File: src/rtl/stage_id_pipe.sv
// Instruction-decode stage: register read with EX/MEM forwarding, load-use
// stall detection, control decode and a registered ID/EX output with valid/ready.
module stage_id_pipe #(
  parameter int DATA_W = 32,
  parameter int RA_W   = 5
) (
  input  logic              clock,
  input  logic              reset,
  input  logic              in_valid,
  output logic              in_ready,
  input  logic [31:0]       in_inst,
  input  logic [DATA_W-1:0] in_newpc,
  output logic [RA_W-1:0]   rf_addr_rs,
  output logic [RA_W-1:0]   rf_addr_rt,
  input  logic [DATA_W-1:0] rf_data_rs,
  input  logic [DATA_W-1:0] rf_data_rt,
  input  logic              ex_wr_en,
  input  logic              ex_wr_is_load,
  input  logic [RA_W-1:0]   ex_wr_addr,
  input  logic [DATA_W-1:0] ex_wr_data,
  input  logic              mem_wr_en,
  input  logic [RA_W-1:0]   mem_wr_addr,
  input  logic [DATA_W-1:0] mem_wr_data,
  input  logic              flush,
  output logic              out_valid,
  input  logic              out_ready,
  output logic [31:0]       out_inst,
  output logic [DATA_W-1:0] out_newpc,
  output logic [DATA_W-1:0] out_rega,
  output logic [DATA_W-1:0] out_regb,
  output logic [DATA_W-1:0] out_imm,
  output logic [RA_W-1:0]   out_dst,
  output logic              out_regwrite,
  output logic              out_memtoreg,
  output logic              out_memwrite,
  output logic              out_branch,
  output logic              out_useimm,
  output logic              out_shift,
  output logic              out_illegal,
  output logic [3:0]        out_aluop
);

  typedef enum logic [3:0] {
    ALU_ADD = 4'd0, ALU_SUB = 4'd1, ALU_AND = 4'd2, ALU_OR  = 4'd3,
    ALU_XOR = 4'd4, ALU_NOR = 4'd5, ALU_SLT = 4'd6, ALU_SLL = 4'd7,
    ALU_SRL = 4'd8, ALU_SRA = 4'd9
  } alu_op_e;

  logic [5:0]        op;
  logic [5:0]        funct;
  logic [RA_W-1:0]   rs, rt, rd;
  logic [DATA_W-1:0] imm_sext, imm_zext, dec_imm;
  logic [RA_W-1:0]   dec_dst;
  alu_op_e           dec_aluop;
  logic              dec_regwrite, dec_memtoreg, dec_memwrite, dec_branch;
  logic              dec_useimm, dec_shift, dec_illegal, uses_rs, uses_rt;
  logic [DATA_W-1:0] fwd_rs, fwd_rt;
  logic              ex_fwd, hazard, accept;

  assign op         = in_inst[31:26];
  assign funct      = in_inst[5:0];
  assign rs         = RA_W'(in_inst[25:21]);
  assign rt         = RA_W'(in_inst[20:16]);
  assign rd         = RA_W'(in_inst[15:11]);
  assign rf_addr_rs = rs;
  assign rf_addr_rt = rt;

  // Built bitwise so DATA_W == 16 needs no zero-width replication.
  always_comb begin
    imm_sext       = {DATA_W{in_inst[15]}};
    imm_sext[15:0] = in_inst[15:0];
    imm_zext       = '0;
    imm_zext[15:0] = in_inst[15:0];
  end

  always_comb begin
    dec_imm      = imm_sext;
    dec_dst      = '0;
    dec_aluop    = ALU_ADD;
    dec_regwrite = 1'b0;
    dec_memtoreg = 1'b0;
    dec_memwrite = 1'b0;
    dec_branch   = 1'b0;
    dec_useimm   = 1'b0;
    dec_shift    = 1'b0;
    dec_illegal  = 1'b0;
    uses_rs      = 1'b0;
    uses_rt      = 1'b0;
    case (op)
      6'b000000: begin
        dec_dst      = rd;
        dec_regwrite = 1'b1;
        uses_rs      = 1'b1;
        uses_rt      = 1'b1;
        case (funct)
          6'b100000: dec_aluop = ALU_ADD;
          6'b100010: dec_aluop = ALU_SUB;
          6'b100100: dec_aluop = ALU_AND;
          6'b100101: dec_aluop = ALU_OR;
          6'b100110: dec_aluop = ALU_XOR;
          6'b100111: dec_aluop = ALU_NOR;
          6'b101010: dec_aluop = ALU_SLT;
          6'b000000: begin dec_aluop = ALU_SLL; dec_shift = 1'b1; end
          6'b000010: begin dec_aluop = ALU_SRL; dec_shift = 1'b1; end
          6'b000011: begin dec_aluop = ALU_SRA; dec_shift = 1'b1; end
          default: begin
            // Unknown funct must not stall on operands it will never use.
            dec_illegal  = 1'b1;
            dec_dst      = '0;
            dec_regwrite = 1'b0;
            uses_rs      = 1'b0;
            uses_rt      = 1'b0;
          end
        endcase
      end
      6'b001000, 6'b001100, 6'b001101: begin
        dec_dst      = rt;
        dec_regwrite = 1'b1;
        dec_useimm   = 1'b1;
        uses_rs      = 1'b1;
        if (op == 6'b001100) begin
          dec_aluop = ALU_AND;
          dec_imm   = imm_zext;
        end else if (op == 6'b001101) begin
          dec_aluop = ALU_OR;
          dec_imm   = imm_zext;
        end
      end
      6'b100011: begin
        dec_dst      = rt;
        dec_regwrite = 1'b1;
        dec_memtoreg = 1'b1;
        dec_useimm   = 1'b1;
        uses_rs      = 1'b1;
      end
      6'b101011: begin
        dec_memwrite = 1'b1;
        dec_useimm   = 1'b1;
        uses_rs      = 1'b1;
        uses_rt      = 1'b1;
      end
      6'b000100: begin
        dec_aluop  = ALU_SUB;
        dec_branch = 1'b1;
        uses_rs    = 1'b1;
        uses_rt    = 1'b1;
      end
      default: dec_illegal = 1'b1;
    endcase
  end

  // A load still in EX has no data yet; it is caught by the hazard check instead.
  assign ex_fwd = ex_wr_en && !ex_wr_is_load;

  assign fwd_rs = (rs == '0)                          ? '0          :
                  (ex_fwd && ex_wr_addr == rs)        ? ex_wr_data  :
                  (mem_wr_en && mem_wr_addr == rs)    ? mem_wr_data : rf_data_rs;
  assign fwd_rt = (rt == '0)                          ? '0          :
                  (ex_fwd && ex_wr_addr == rt)        ? ex_wr_data  :
                  (mem_wr_en && mem_wr_addr == rt)    ? mem_wr_data : rf_data_rt;

  assign hazard   = ex_wr_en && ex_wr_is_load && (ex_wr_addr != '0) &&
                    ((uses_rs && ex_wr_addr == rs) || (uses_rt && ex_wr_addr == rt));
  assign in_ready = !hazard && (!out_valid || out_ready);
  assign accept   = in_valid && in_ready;

  // Flush beats acceptance; a bubble or flush touches only out_valid.
  always_ff @(posedge clock or negedge reset) begin
    if (!reset) begin
      out_valid    <= 1'b0;
      out_inst     <= '0;
      out_newpc    <= '0;
      out_rega     <= '0;
      out_regb     <= '0;
      out_imm      <= '0;
      out_dst      <= '0;
      out_regwrite <= 1'b0;
      out_memtoreg <= 1'b0;
      out_memwrite <= 1'b0;
      out_branch   <= 1'b0;
      out_useimm   <= 1'b0;
      out_shift    <= 1'b0;
      out_illegal  <= 1'b0;
      out_aluop    <= '0;
    end else if (flush) begin
      out_valid <= 1'b0;
    end else if (accept) begin
      out_valid    <= 1'b1;
      out_inst     <= in_inst;
      out_newpc    <= in_newpc;
      out_rega     <= fwd_rs;
      out_regb     <= fwd_rt;
      out_imm      <= dec_imm;
      out_dst      <= dec_dst;
      out_regwrite <= dec_regwrite;
      out_memtoreg <= dec_memtoreg;
      out_memwrite <= dec_memwrite;
      out_branch   <= dec_branch;
      out_useimm   <= dec_useimm;
      out_shift    <= dec_shift;
      out_illegal  <= dec_illegal;
      out_aluop    <= dec_aluop;
    end else if (out_ready) begin
      out_valid <= 1'b0;
    end
  end

endmodule
File: config.mk
export PLATFORM = ihp-sg13g2
export DESIGN_NAME = stage_id_pipe
export DESIGN_NICKNAME = d
export VERILOG_FILES = /design/src/rtl/stage_id_pipe.sv
export SDC_FILE = /design/constraint.sdc
export NUM_CORES = 1
export LEC_CHECK = 0
export ABC_AREA = 1
export ABC_CLOCK_PERIOD_IN_PS = 1500
export CORE_MARGIN = 20
export CORE_UTILIZATION = 29
export CTS_CLUSTER_DIAMETER = 50
export CTS_CLUSTER_SIZE = 5
export DETAILED_ROUTE_END_ITERATION = 6
export DONT_BUFFER_PORTS = 1
export MAX_ROUTING_LAYER = Metal4
export SETUP_SLACK_MARGIN = 0.15
export SLEW_MARGIN = 20
export SYNTH_ARGS = -nofsm -noshare
export SYNTH_HDL_FRONTEND = slang
export SYNTH_SLANG_ARGS = --single-unit
export TNS_END_PERCENT = 30
File: constraint.sdc
create_clock -name clock -period 1.5 [get_ports clock]
set_clock_uncertainty 0.05 [all_clocks]
set_input_delay 0.075 -clock clock [delete_from_list [all_inputs] [get_ports clock]]
set_output_delay 0.075 -clock clock [all_outputs]
set_load 0.01 [all_outputs]
**Word-level counts from Yosys, hierarchy flattened**

Cells that the tools add are included.

- Register bits: 177
- Input port bits: 210
- Output and inout bits: 188
- Word-level logic and storage cells: 96

- Equality and inequality tests: 19
- Muxes and demuxes: 30
- Bitwise gates (word level): 1
- Reduce and logical (&&, ||, !) cells: 31

Operator list:

| kind | count |
|---|---|
| $mux 32 | 9 |
| $eq 6x6->1 const B | 9 |
| $pmux 4 s9 | 1 |
| $eq 5x5->1 | 4 |
| $eq 6x4->1 const B | 3 |
| $eq 6x2->1 const B | 2 |
| $logic_and 1x1->1 | 12 |
| $logic_not 6->1 | 2 |
| $pmux 4 s3 | 1 |
| $mux 1 | 11 |
| $logic_not 5->1 | 2 |
| $pmux 5 s2 | 1 |
| $reduce_or 10->1 | 1 |
| $pmux 1 s2 | 4 |
| $eq 6x3->1 const B | 1 |
| $reduce_or 3->1 | 2 |
| $reduce_or 6->1 | 1 |
| $mux 5 | 1 |
| $reduce_bool 5->1 | 1 |
| $reduce_or 5->1 | 1 |
| $mux 2 | 2 |
| $reduce_or 4->1 | 1 |
| $logic_not 1->1 | 3 |
| $reduce_bool 3->1 | 1 |
| other kinds (4) | 5 |

**Depth between registers and ports, before layout**

Gate-level depths: netlist of the first run.

- Depth after elaboration: 12
- Mapped depth: 17

**Worst setup path before layout of the first run**

No wires, ideal clock.

- Path kind: input port to flip-flop
- Start: input port in_inst[3]
- End: register out_aluop[0]
- Setup time: 0.118 ns
- Data arrival time: 1.095 ns
- Data required time: 1.332 ns
- Setup slack: 0.237 ns
- Cell stages on the path: 17
- Buffers on the path: 4
- Cell sequence: buf_8 -> nor2_2 -> nand2_2 -> nor2b_2 -> nor2_2 -> nand2_2 -> nand2_2 -> nand2_2 -> nand2_2 -> nand2_2 -> nand2_2 -> nand4_1 -> buf_4 -> buf_16 -> buf_16 -> nand2_2 -> nand2_2

- Longest elaborated chain between the ends: 11
- Elaborated cells on any way between the ends: 24

RTL lines:

| what | RTL line | RTL |
|---|---|---|
| start, declared | 11 | `input logic [31:0] in_inst,` |
| $eq 6x2->1, or another cell as far along | 95 | `case (funct)` |
| $reduce_or 10->1 (no line) | n/a |  |
| $mux 1 | 95 |  |
| $pmux 1 s2 | 89 | `case (op)` |
| $logic_and 1x1->1 | 163 | `((uses_rs && ex_wr_addr == rs) \|\| (uses_rt && ex_wr_addr == rt));` |
| $logic_or 1x1->1 | 163 |  |
| $logic_and 1x1->1 | 162 | `assign hazard = ex_wr_en && ex_wr_is_load && (ex_wr_addr != '0) &&` |
| $logic_not 1->1 | 164 | `assign in_ready = !hazard && (!out_valid \|\| out_ready);` |
| $logic_and 1x1->1 | 164 |  |
| $logic_and 1x1->1 | 165 | `assign accept = in_valid && in_ready;` |
| $reduce_and 2->1 (no line) | n/a |  |
| end signal, assigned | 202 | `out_aluop <= dec_aluop;` |
| end, declared | 40 | `output logic [3:0] out_aluop` |

Several ways; a longest one is shown, not always the timed one.
A chain may end at the register's enable or synchronous reset.

**Worst setup path after layout of the first run**

- Start: input port flush
- End: register out_rega[22]

- Longest elaborated chain between the ends: 2

RTL lines:

| what | RTL line | RTL |
|---|---|---|
| start, declared | 24 | `input logic flush,` |
| $not 1->1 (no line) | n/a |  |
| $reduce_and 2->1 (no line) | n/a |  |
| end signal, assigned | 191 | `out_rega <= fwd_rs;` |
| end, declared | 29 | `output logic [DATA_W-1:0] out_rega,` |

No other way between the ends.

==> results of run 1 <==
stage by stage:
stage / setup slack [ps] / instances / utilization (%) / TNS [ps]
CTS: 183.0 / 1455 / 36.33 / 0
detailed placement: -76.17 / 1240 / 29.50 / -4644
finish: 258.7 / 1461 / 36.64 / 0
floorplan: 237.2 / 1209 / - / 0
global placement: -41.98 / 1240 / 29.50 / -1595
global route: 159.7 / 1461 / 36.64 / 0
critical path, delay by kind of cell:
kind          cells  cell delay, ps
buf+inv           5            1180
simple gates      2             180
path summary, 6_finish.rpt:
check | endpoint | cells past startpoint
max in group asynchronous | out_rega[1]$_DFFE_PN0P_ | 3
hold reg to reg | out_imm[30]$_DFFE_PN0P_ | 2
setup reg to reg | out_dst[2]$_DFFE_PN0P_ | 8
hold / removal | out_rega[13]$_DFFE_PN0P_ | 0
min in group clock | out_rega[26]$_DFFE_PN0P_ | 5
setup / recovery | out_rega[22]$_DFFE_PN0P_ | 7
logic make-up (layout without fill, tap and decap cells):
| group | Yosys count | after routing | share of synthesized area (%) |
|---|---|---|---|
| simple gates | 775 | 775 | 40.84 |
| buf+inv | 191 | 443 | 13.07 |
| flops | 146 | 146 | 40.69 |
| compound gates | 88 | 88 | 4.664 |
| xor+xnor | 9 | 9 | 0.7431 |
synth_stat cells, drive strengths merged:
master	n
and2	32
a21o	1
nand2	317
nor2b	39
nor4	3
a21oi	4
nor3	73
xor2	6
dfrbpq	146
xnor2	3
and3	1
o21ai	76
nand3	154
inv	62
buf	129
nand2b	6
nand4	2
nor2	148
a22oi	7
power by group through the flow:
stage          Clock, mW  Sequential, mW  Combinational (mW)
6_report            4.73            6.49                1.38
5_1_grt             4.96            6.56                1.51
4_1_cts             4.75            6.51                1.33
3_5_place_dp           0            6.54                1.07
3_3_place_gp           0            6.55                1.03
2_1_floorplan          0            6.31                1.01
routing by layer:
layer / wire [um] / part of all wire, % / GRT usage, % / vias to the layer above
Metal2: 25510 / 49 / 19.34 / 4291
Metal3: 24100 / 46 / 13.48 / 328
Metal4: 2835 / 5.4 / 0.7917 / 0
Metal1: - / - / - / 4442
Metal5: 0 / 0 / - / -
area by class of cell:
class | instances | area, um^2
Fill cell | 3709 | 37670
Multi-Input combinational cell | 872 | 8138
Sequential cell | 146 | 7152
Timing Repair Buffer | 318 | 4554
Clock buffer | 49 | 1504
Inverter | 62 | 359.3
Clock inverter | 14 | 76.20
registers in the layout, indices dropped and copies added (netlist names), 4 cells and up:
name	count
out_newpc	32
out_dst	5
out_inst	32
out_aluop	4
out_rega	32
out_regb	32
repair_timing:
item	4_1_cts	5_1_grt
hold buffers	152	1
endpoints found under the hold margin	166	2
setup endpoints to repair	0	103
setup buffers	0	2
gates resized for setup	0	18
==> run_results.csv, run 1 <==
group,metric,value,unit
run_status,status,"complete, but fails checks",
run_status,failed_checks,"hold timing, fanout limit",
power,vdd_drop_max,11.27,mV
clock_tree,htreeDepth,5,
timing,max_freq,805.6,MHz
worst_setup_path,critPathKind,"input port to flop",
die,start_util,29.57,%
clock_tree,clkLatencyLatePin,380,ps
synth,synth-warning-count,1,
synth,synth.largest_area_cell,"dfrbpq_1",
placed_design,gp_congestion,0.7957,
placed_design,io_buffers,0,
die,die-area,81920,um^2
synth,synth_area,17580,um^2
final_layout,drive_gt1_share,27.86,%
worst_setup_path,cp_slowest_stage_delay,400,ps
worst_setup_path,path_max_fanout,8,
final_layout,final_net_count,1659,
global_route,grt_max_degree,125,
final_layout,areaGrowthSynthToFinish,23.91,%
worst_setup_path,crit_chain,"dlygate4sd3_1, inv_1, buf_2, buf_1, buf_1, nand3_1, nand2_2",
global_route,grt_pass1_vias,9276,
clock_tree,clockBufferDepth,3,
synth,synth-seq-cells,146,
worst_setup_path,reg2reg_slack,290,ps
timing,worst-slew-pin-transition,681.4,ps
timing,final-max-slew-violation-count,0,
global_route,grt_pass1_wl,74860,um
synth,synth.yosys.seq_area_share,40.69,%
synth,postSynthAreaPerCell,14.54,um^2
die,io_pins,398,
worst_setup_path,critPathRequiredTime,1700,ps
synth,yosysTopAreaCellShare,40.69,%
clock_tree,cts_inserted_buffers,49,
power,p_int,9.871,mW
synth,yosys.cell_types.count,31,
flow_run,drv_cap,0,
power,comb_power_share,10.9,%
hold_path,hp-class,"input port to async pin",
die,tapCellCount,0,
power,clkPwrFrac,37.5,%
power,p_leak,2551,nW
power,power.switching,2.719,mW
drt,route.detailed.drc,0,
drt,routed_via_density,6.202,
worst_setup_path,critPathLaunchType,"input port",
drt,wl,52440,um
clock_tree,root_buffer,"buf_8",
worst_setup_path,arrival,1440,ps
drt,wire_per_inst,35.89,um
synth,syn_nets,1419,
worst_setup_path,r2r-start,"out_valid$_DFFE_PN0P_",
timing,slew_headroom,72.82,%
placed_design,dpl.hpwl,39670,um
power,p_seq_share,51.5,%
clock_tree,cts_tree,"built",
timing,hold_ws,-183.1,ps
final_layout,layout_commonest_cell,"nand2_2",
worst_setup_path,startpoint,"flush",
power,p_per_area,578.1,nW/um^2
worst_setup_path,cp_common_cell,"buf_1",
clock_tree,cts_sinks,146,
synth,synth_cells,1209,
timing,rsz0062_at_grt,"false",
power,p_sw_share,21.59,%
global_route,antenna_found_initial,0,
timing,min_period,1241,ps
global_route,gr-total-overflow,0,
timing,finalSetupViolations,0,
die,core_area,59450,um^2
global_route,grt_use_total,11.39,%
worst_setup_path,critPathSlowestCell,"dlygate4sd3_1",
drt,drtAntennaViolNets,0,
drt,drtPass1Iterations,4,
power,finalPower,12.59,mW
clock_tree,clk_pin_slew,30,ps
drt,via_count,9061,
drt,drtIter0Drc,658,
die,die_y,286.2,um
placed_design,place_area,17540,um^2
worst_setup_path,worstSetupEndpointType,"flop",
die,row_count,64,
final_layout,n_antenna_cell,0,
timing,drv_fanout,1,
timing,hold_viol_final,94,
final_layout,layout_common_cells,"nand2_2 (247), nand3_1 (154), dlygate4sd3_1 (152)",
die,die_w,286.2,um
synth,synth_area_leaders,"dfrbpq_1 (41%), nand2_2 (15%), nand3_1 (7.9%)",
final_layout,fin_area,21780,um^2
timing,finalCritPeriodShare,82.75,%
Note: power is estimated with default switching activity, not from simulation.
==> run 2, diff against run 1 <==
--- a/config.mk
+++ b/config.mk
@@ -6,7 +6,7 @@
 export NUM_CORES = 1
 export LEC_CHECK = 0
 export ABC_AREA = 1
-export ABC_CLOCK_PERIOD_IN_PS = 1500
+export ABC_CLOCK_PERIOD_IN_PS = 1000
 export CORE_MARGIN = 20
 export CORE_UTILIZATION = 29
 export CTS_CLUSTER_DIAMETER = 50
==> constraint.sdc (replaced) <==
create_clock -name clock -period 1 [get_ports clock]
set_clock_uncertainty 0.05 [all_clocks]
set_input_delay 0.05 -clock clock [delete_from_list [all_inputs] [get_ports clock]]
set_output_delay 0.05 -clock clock [all_outputs]
set_load 0.01 [all_outputs]
==> run 2 against run 1 <==
  * The run ends with hold timing, fanout limit, setup timing unresolved
  * Die area unchanged
  * Critical endpoint is now out_inst[28]$_DFFE_PN0P_
  * Via count up 8.5%
  * First-iteration DRC count up 8.8%
==> run_results.csv, run 2 (synthesis gave the netlist of run 1 again) <==
group,metric,value,unit
clock_tree,clkLatencyLatePin,370,ps
global_route,metal3_usage,14.90,%
die,die_y,286.2,um
placed_design,place_area,18270,um^2
power,p_per_area,799.0,nW/um^2
global_route,busiest_layer,"Metal2",
final_layout,final_cells,1569,
worst_setup_path,worstSetupEndpointType,"flop",
worst_setup_path,critPathLaunchType,"input port",
worst_setup_path,reg2reg_depth,9,
timing,drv_fanout,2,
global_route,grt_pass1_vias,9923,
final_layout,layout_common_cells,"nand2_2 (263), dlygate4sd3_1 (187), nand3_1 (154)",
clock_tree,htreeDepth,5,
global_route,grt_pass1_wl,82080,um
final_layout,final_net_count,1767,
timing,finalCritPeriodShare,109.3,%
die,start_util,29.57,%
clock_tree,root_buffer,"buf_8",
global_route,gr-total-overflow,0,
worst_setup_path,critPathRequiredTime,1210,ps
final_layout,n_antenna_cell,0,
timing,min_period,1093,ps
final_layout,fin_area,24410,um^2
worst_setup_path,regToRegEndpoint,"out_inst[28]$_DFFE_PN0P_",
die,core_area,59450,um^2
die,die_w,286.2,um
power,clkPwrFrac,36.3,%
drt,drtPass1Iterations,5,
die,io_pins,398,
global_route,grt_use_total,12.59,%
drt,routed_via_density,6.266,
power,p_sw_share,21.80,%
drt,drtIter0Drc,716,
timing,rsz0062_at_grt,"true",
run_status,status,"complete, but fails checks",
clock_tree,cts_inserted_buffers,49,
global_route,use_metal4,1.056,%
global_route,grtUsagemetal2,21.21,%
power,p_seq_share,50.0,%
timing,hold_ws,-220.7,ps
global_route,grt_max_degree,147,
timing,worst-slew-pin-transition,241.9,ps
placed_design,place_inst,1294,
timing,layout_setup_ws,-93.08,ps
clock_tree,cts_tree,"built",
drt,wl,59140,um
hold_path,hp-class,"input port to async pin",
power,comb_power_share,13.7,%
drt,wire_per_inst,37.70,um
clock_tree,cts_sinks,146,
power,power.switching,4.252,mW
power,p_leak,2456,nW
run_status,failed_checks,"hold timing, fanout limit, setup timing",
placed_design,gp_congestion,0.7991,
clock_tree,clockBufferDepth,3,
final_layout,drive_gt1_share,30.59,%
clock_tree,clk_pin_slew,30,ps
drt,via_count,9832,
timing,max_freq,914.8,MHz
placed_design,dpl.hpwl,41520,um
power,vdd_drop_max,18.33,mV
flow_run,drv_cap,0,
worst_setup_path,reg2reg_slack,-80,ps
die,tapCellCount,0,
power,p_int,15.25,mW
timing,finalSetupViolations,137,
placed_design,io_buffers,0,
final_layout,areaGrowthSynthToFinish,38.87,%
die,die-area,81920,um^2
power,finalPower,19.51,mW
die,row_count,64,
final_layout,post-route-util,41.06,%
drt,route.detailed.drc,0,
drt,drtAntennaViolNets,0,
timing,slew_headroom,90.35,%
worst_setup_path,arrival,1300,ps
timing,final-max-slew-violation-count,0,
final_layout,layout_commonest_cell,"nand2_2",
timing,hold_viol_final,151,
global_route,antenna_found_initial,0,
worst_setup_path,r2r-start,"out_valid$_DFFE_PN0P_",
worst_setup_path,path_max_fanout,7,
worst_setup_path,critPathKind,"input port to flop",
[run 2: cell count changes in the layout (fill, tap and decap cells not counted), sizes merged]
cell	delta
buf	+73
dlygate4sd3	+35
[run 2: layer usage]
metal	share of wire (%)	wire, um
Metal5	0	0
Metal2	48	28450
Metal3	46	26950
Metal4	6.3	3747
[run 2: worst max path at each step]
stage                          start                        to  slack, ps  depth (start not counted)
6_report                 in_inst[18]  out_inst[28]$_DFFE_PN0P_        -90                         16
5_1_grt        out_valid$_DFFE_PN0P_  out_inst[28]$_DFFE_PN0P_       -160                          9
4_1_cts        out_valid$_DFFE_PN0P_   out_regb[0]$_DFFE_PN0P_       -100                          7
3_5_place_dp             in_inst[18]   out_regb[0]$_DFFE_PN0P_       -490                         12
3_3_place_gp             in_inst[18]   out_regb[0]$_DFFE_PN0P_       -430                         12
2_1_floorplan            in_inst[31]   out_inst[3]$_DFFE_PN0P_       -230                         13
[run 2: critical path, cell delays in order]
cell and delay, ps:
inv_2 30, a22oi_1 90, nand3_1 120, nor3_2 150, buf_2 110, buf_1 70
nand2_2 50, nand2_2 30, nand2_2 50, nand4_1 50, buf_2 120, buf_16 100
buf_16 90, buf_8 80, nand2_2 50, nand2_2 60
[run 2: through the flow]
| step | setup WS, ps | setup TNS [ps] |
|---|---|---|
| after floorplan | -228.4 | -31700 |
| after global placement | -427.1 | -49340 |
| after detailed placement | -486.5 | -55020 |
| after CTS | -99.86 | -4342 |
| after global routing | -157.4 | -16690 |
| final | -93.08 | -7006 |
[run 2: what timing repair did]
action,CTS,global route
pin swaps,40,33
setup buffers,16,8
endpoints found under the hold margin,186,45
gates resized for setup,68,52
hold buffers,186,2
setup endpoints to repair,163,165
cloned,0,0
[run 2: power by group through the flow]
stage | Clock (mW) | Sequential, mW | Combinational, mW
final | 7.08 | 9.75 | 2.67
after global routing | 7.49 | 9.84 | 2.88
after CTS | 7.14 | 9.75 | 2.46
after detailed placement | 0 | 9.80 | 1.76
after global placement | 0 | 9.80 | 1.71
after floorplan | 0 | 9.46 | 1.50
[run 2: area by class of cell]
class,instances,area [um^2]
Clock buffer,49,1504
Fill cell,3508,35040
Clock inverter,14,76.20
Inverter,62,361.1
Sequential cell,146,7154
Timing Repair Buffer,426,7114
Multi-Input combinational cell,872,8203
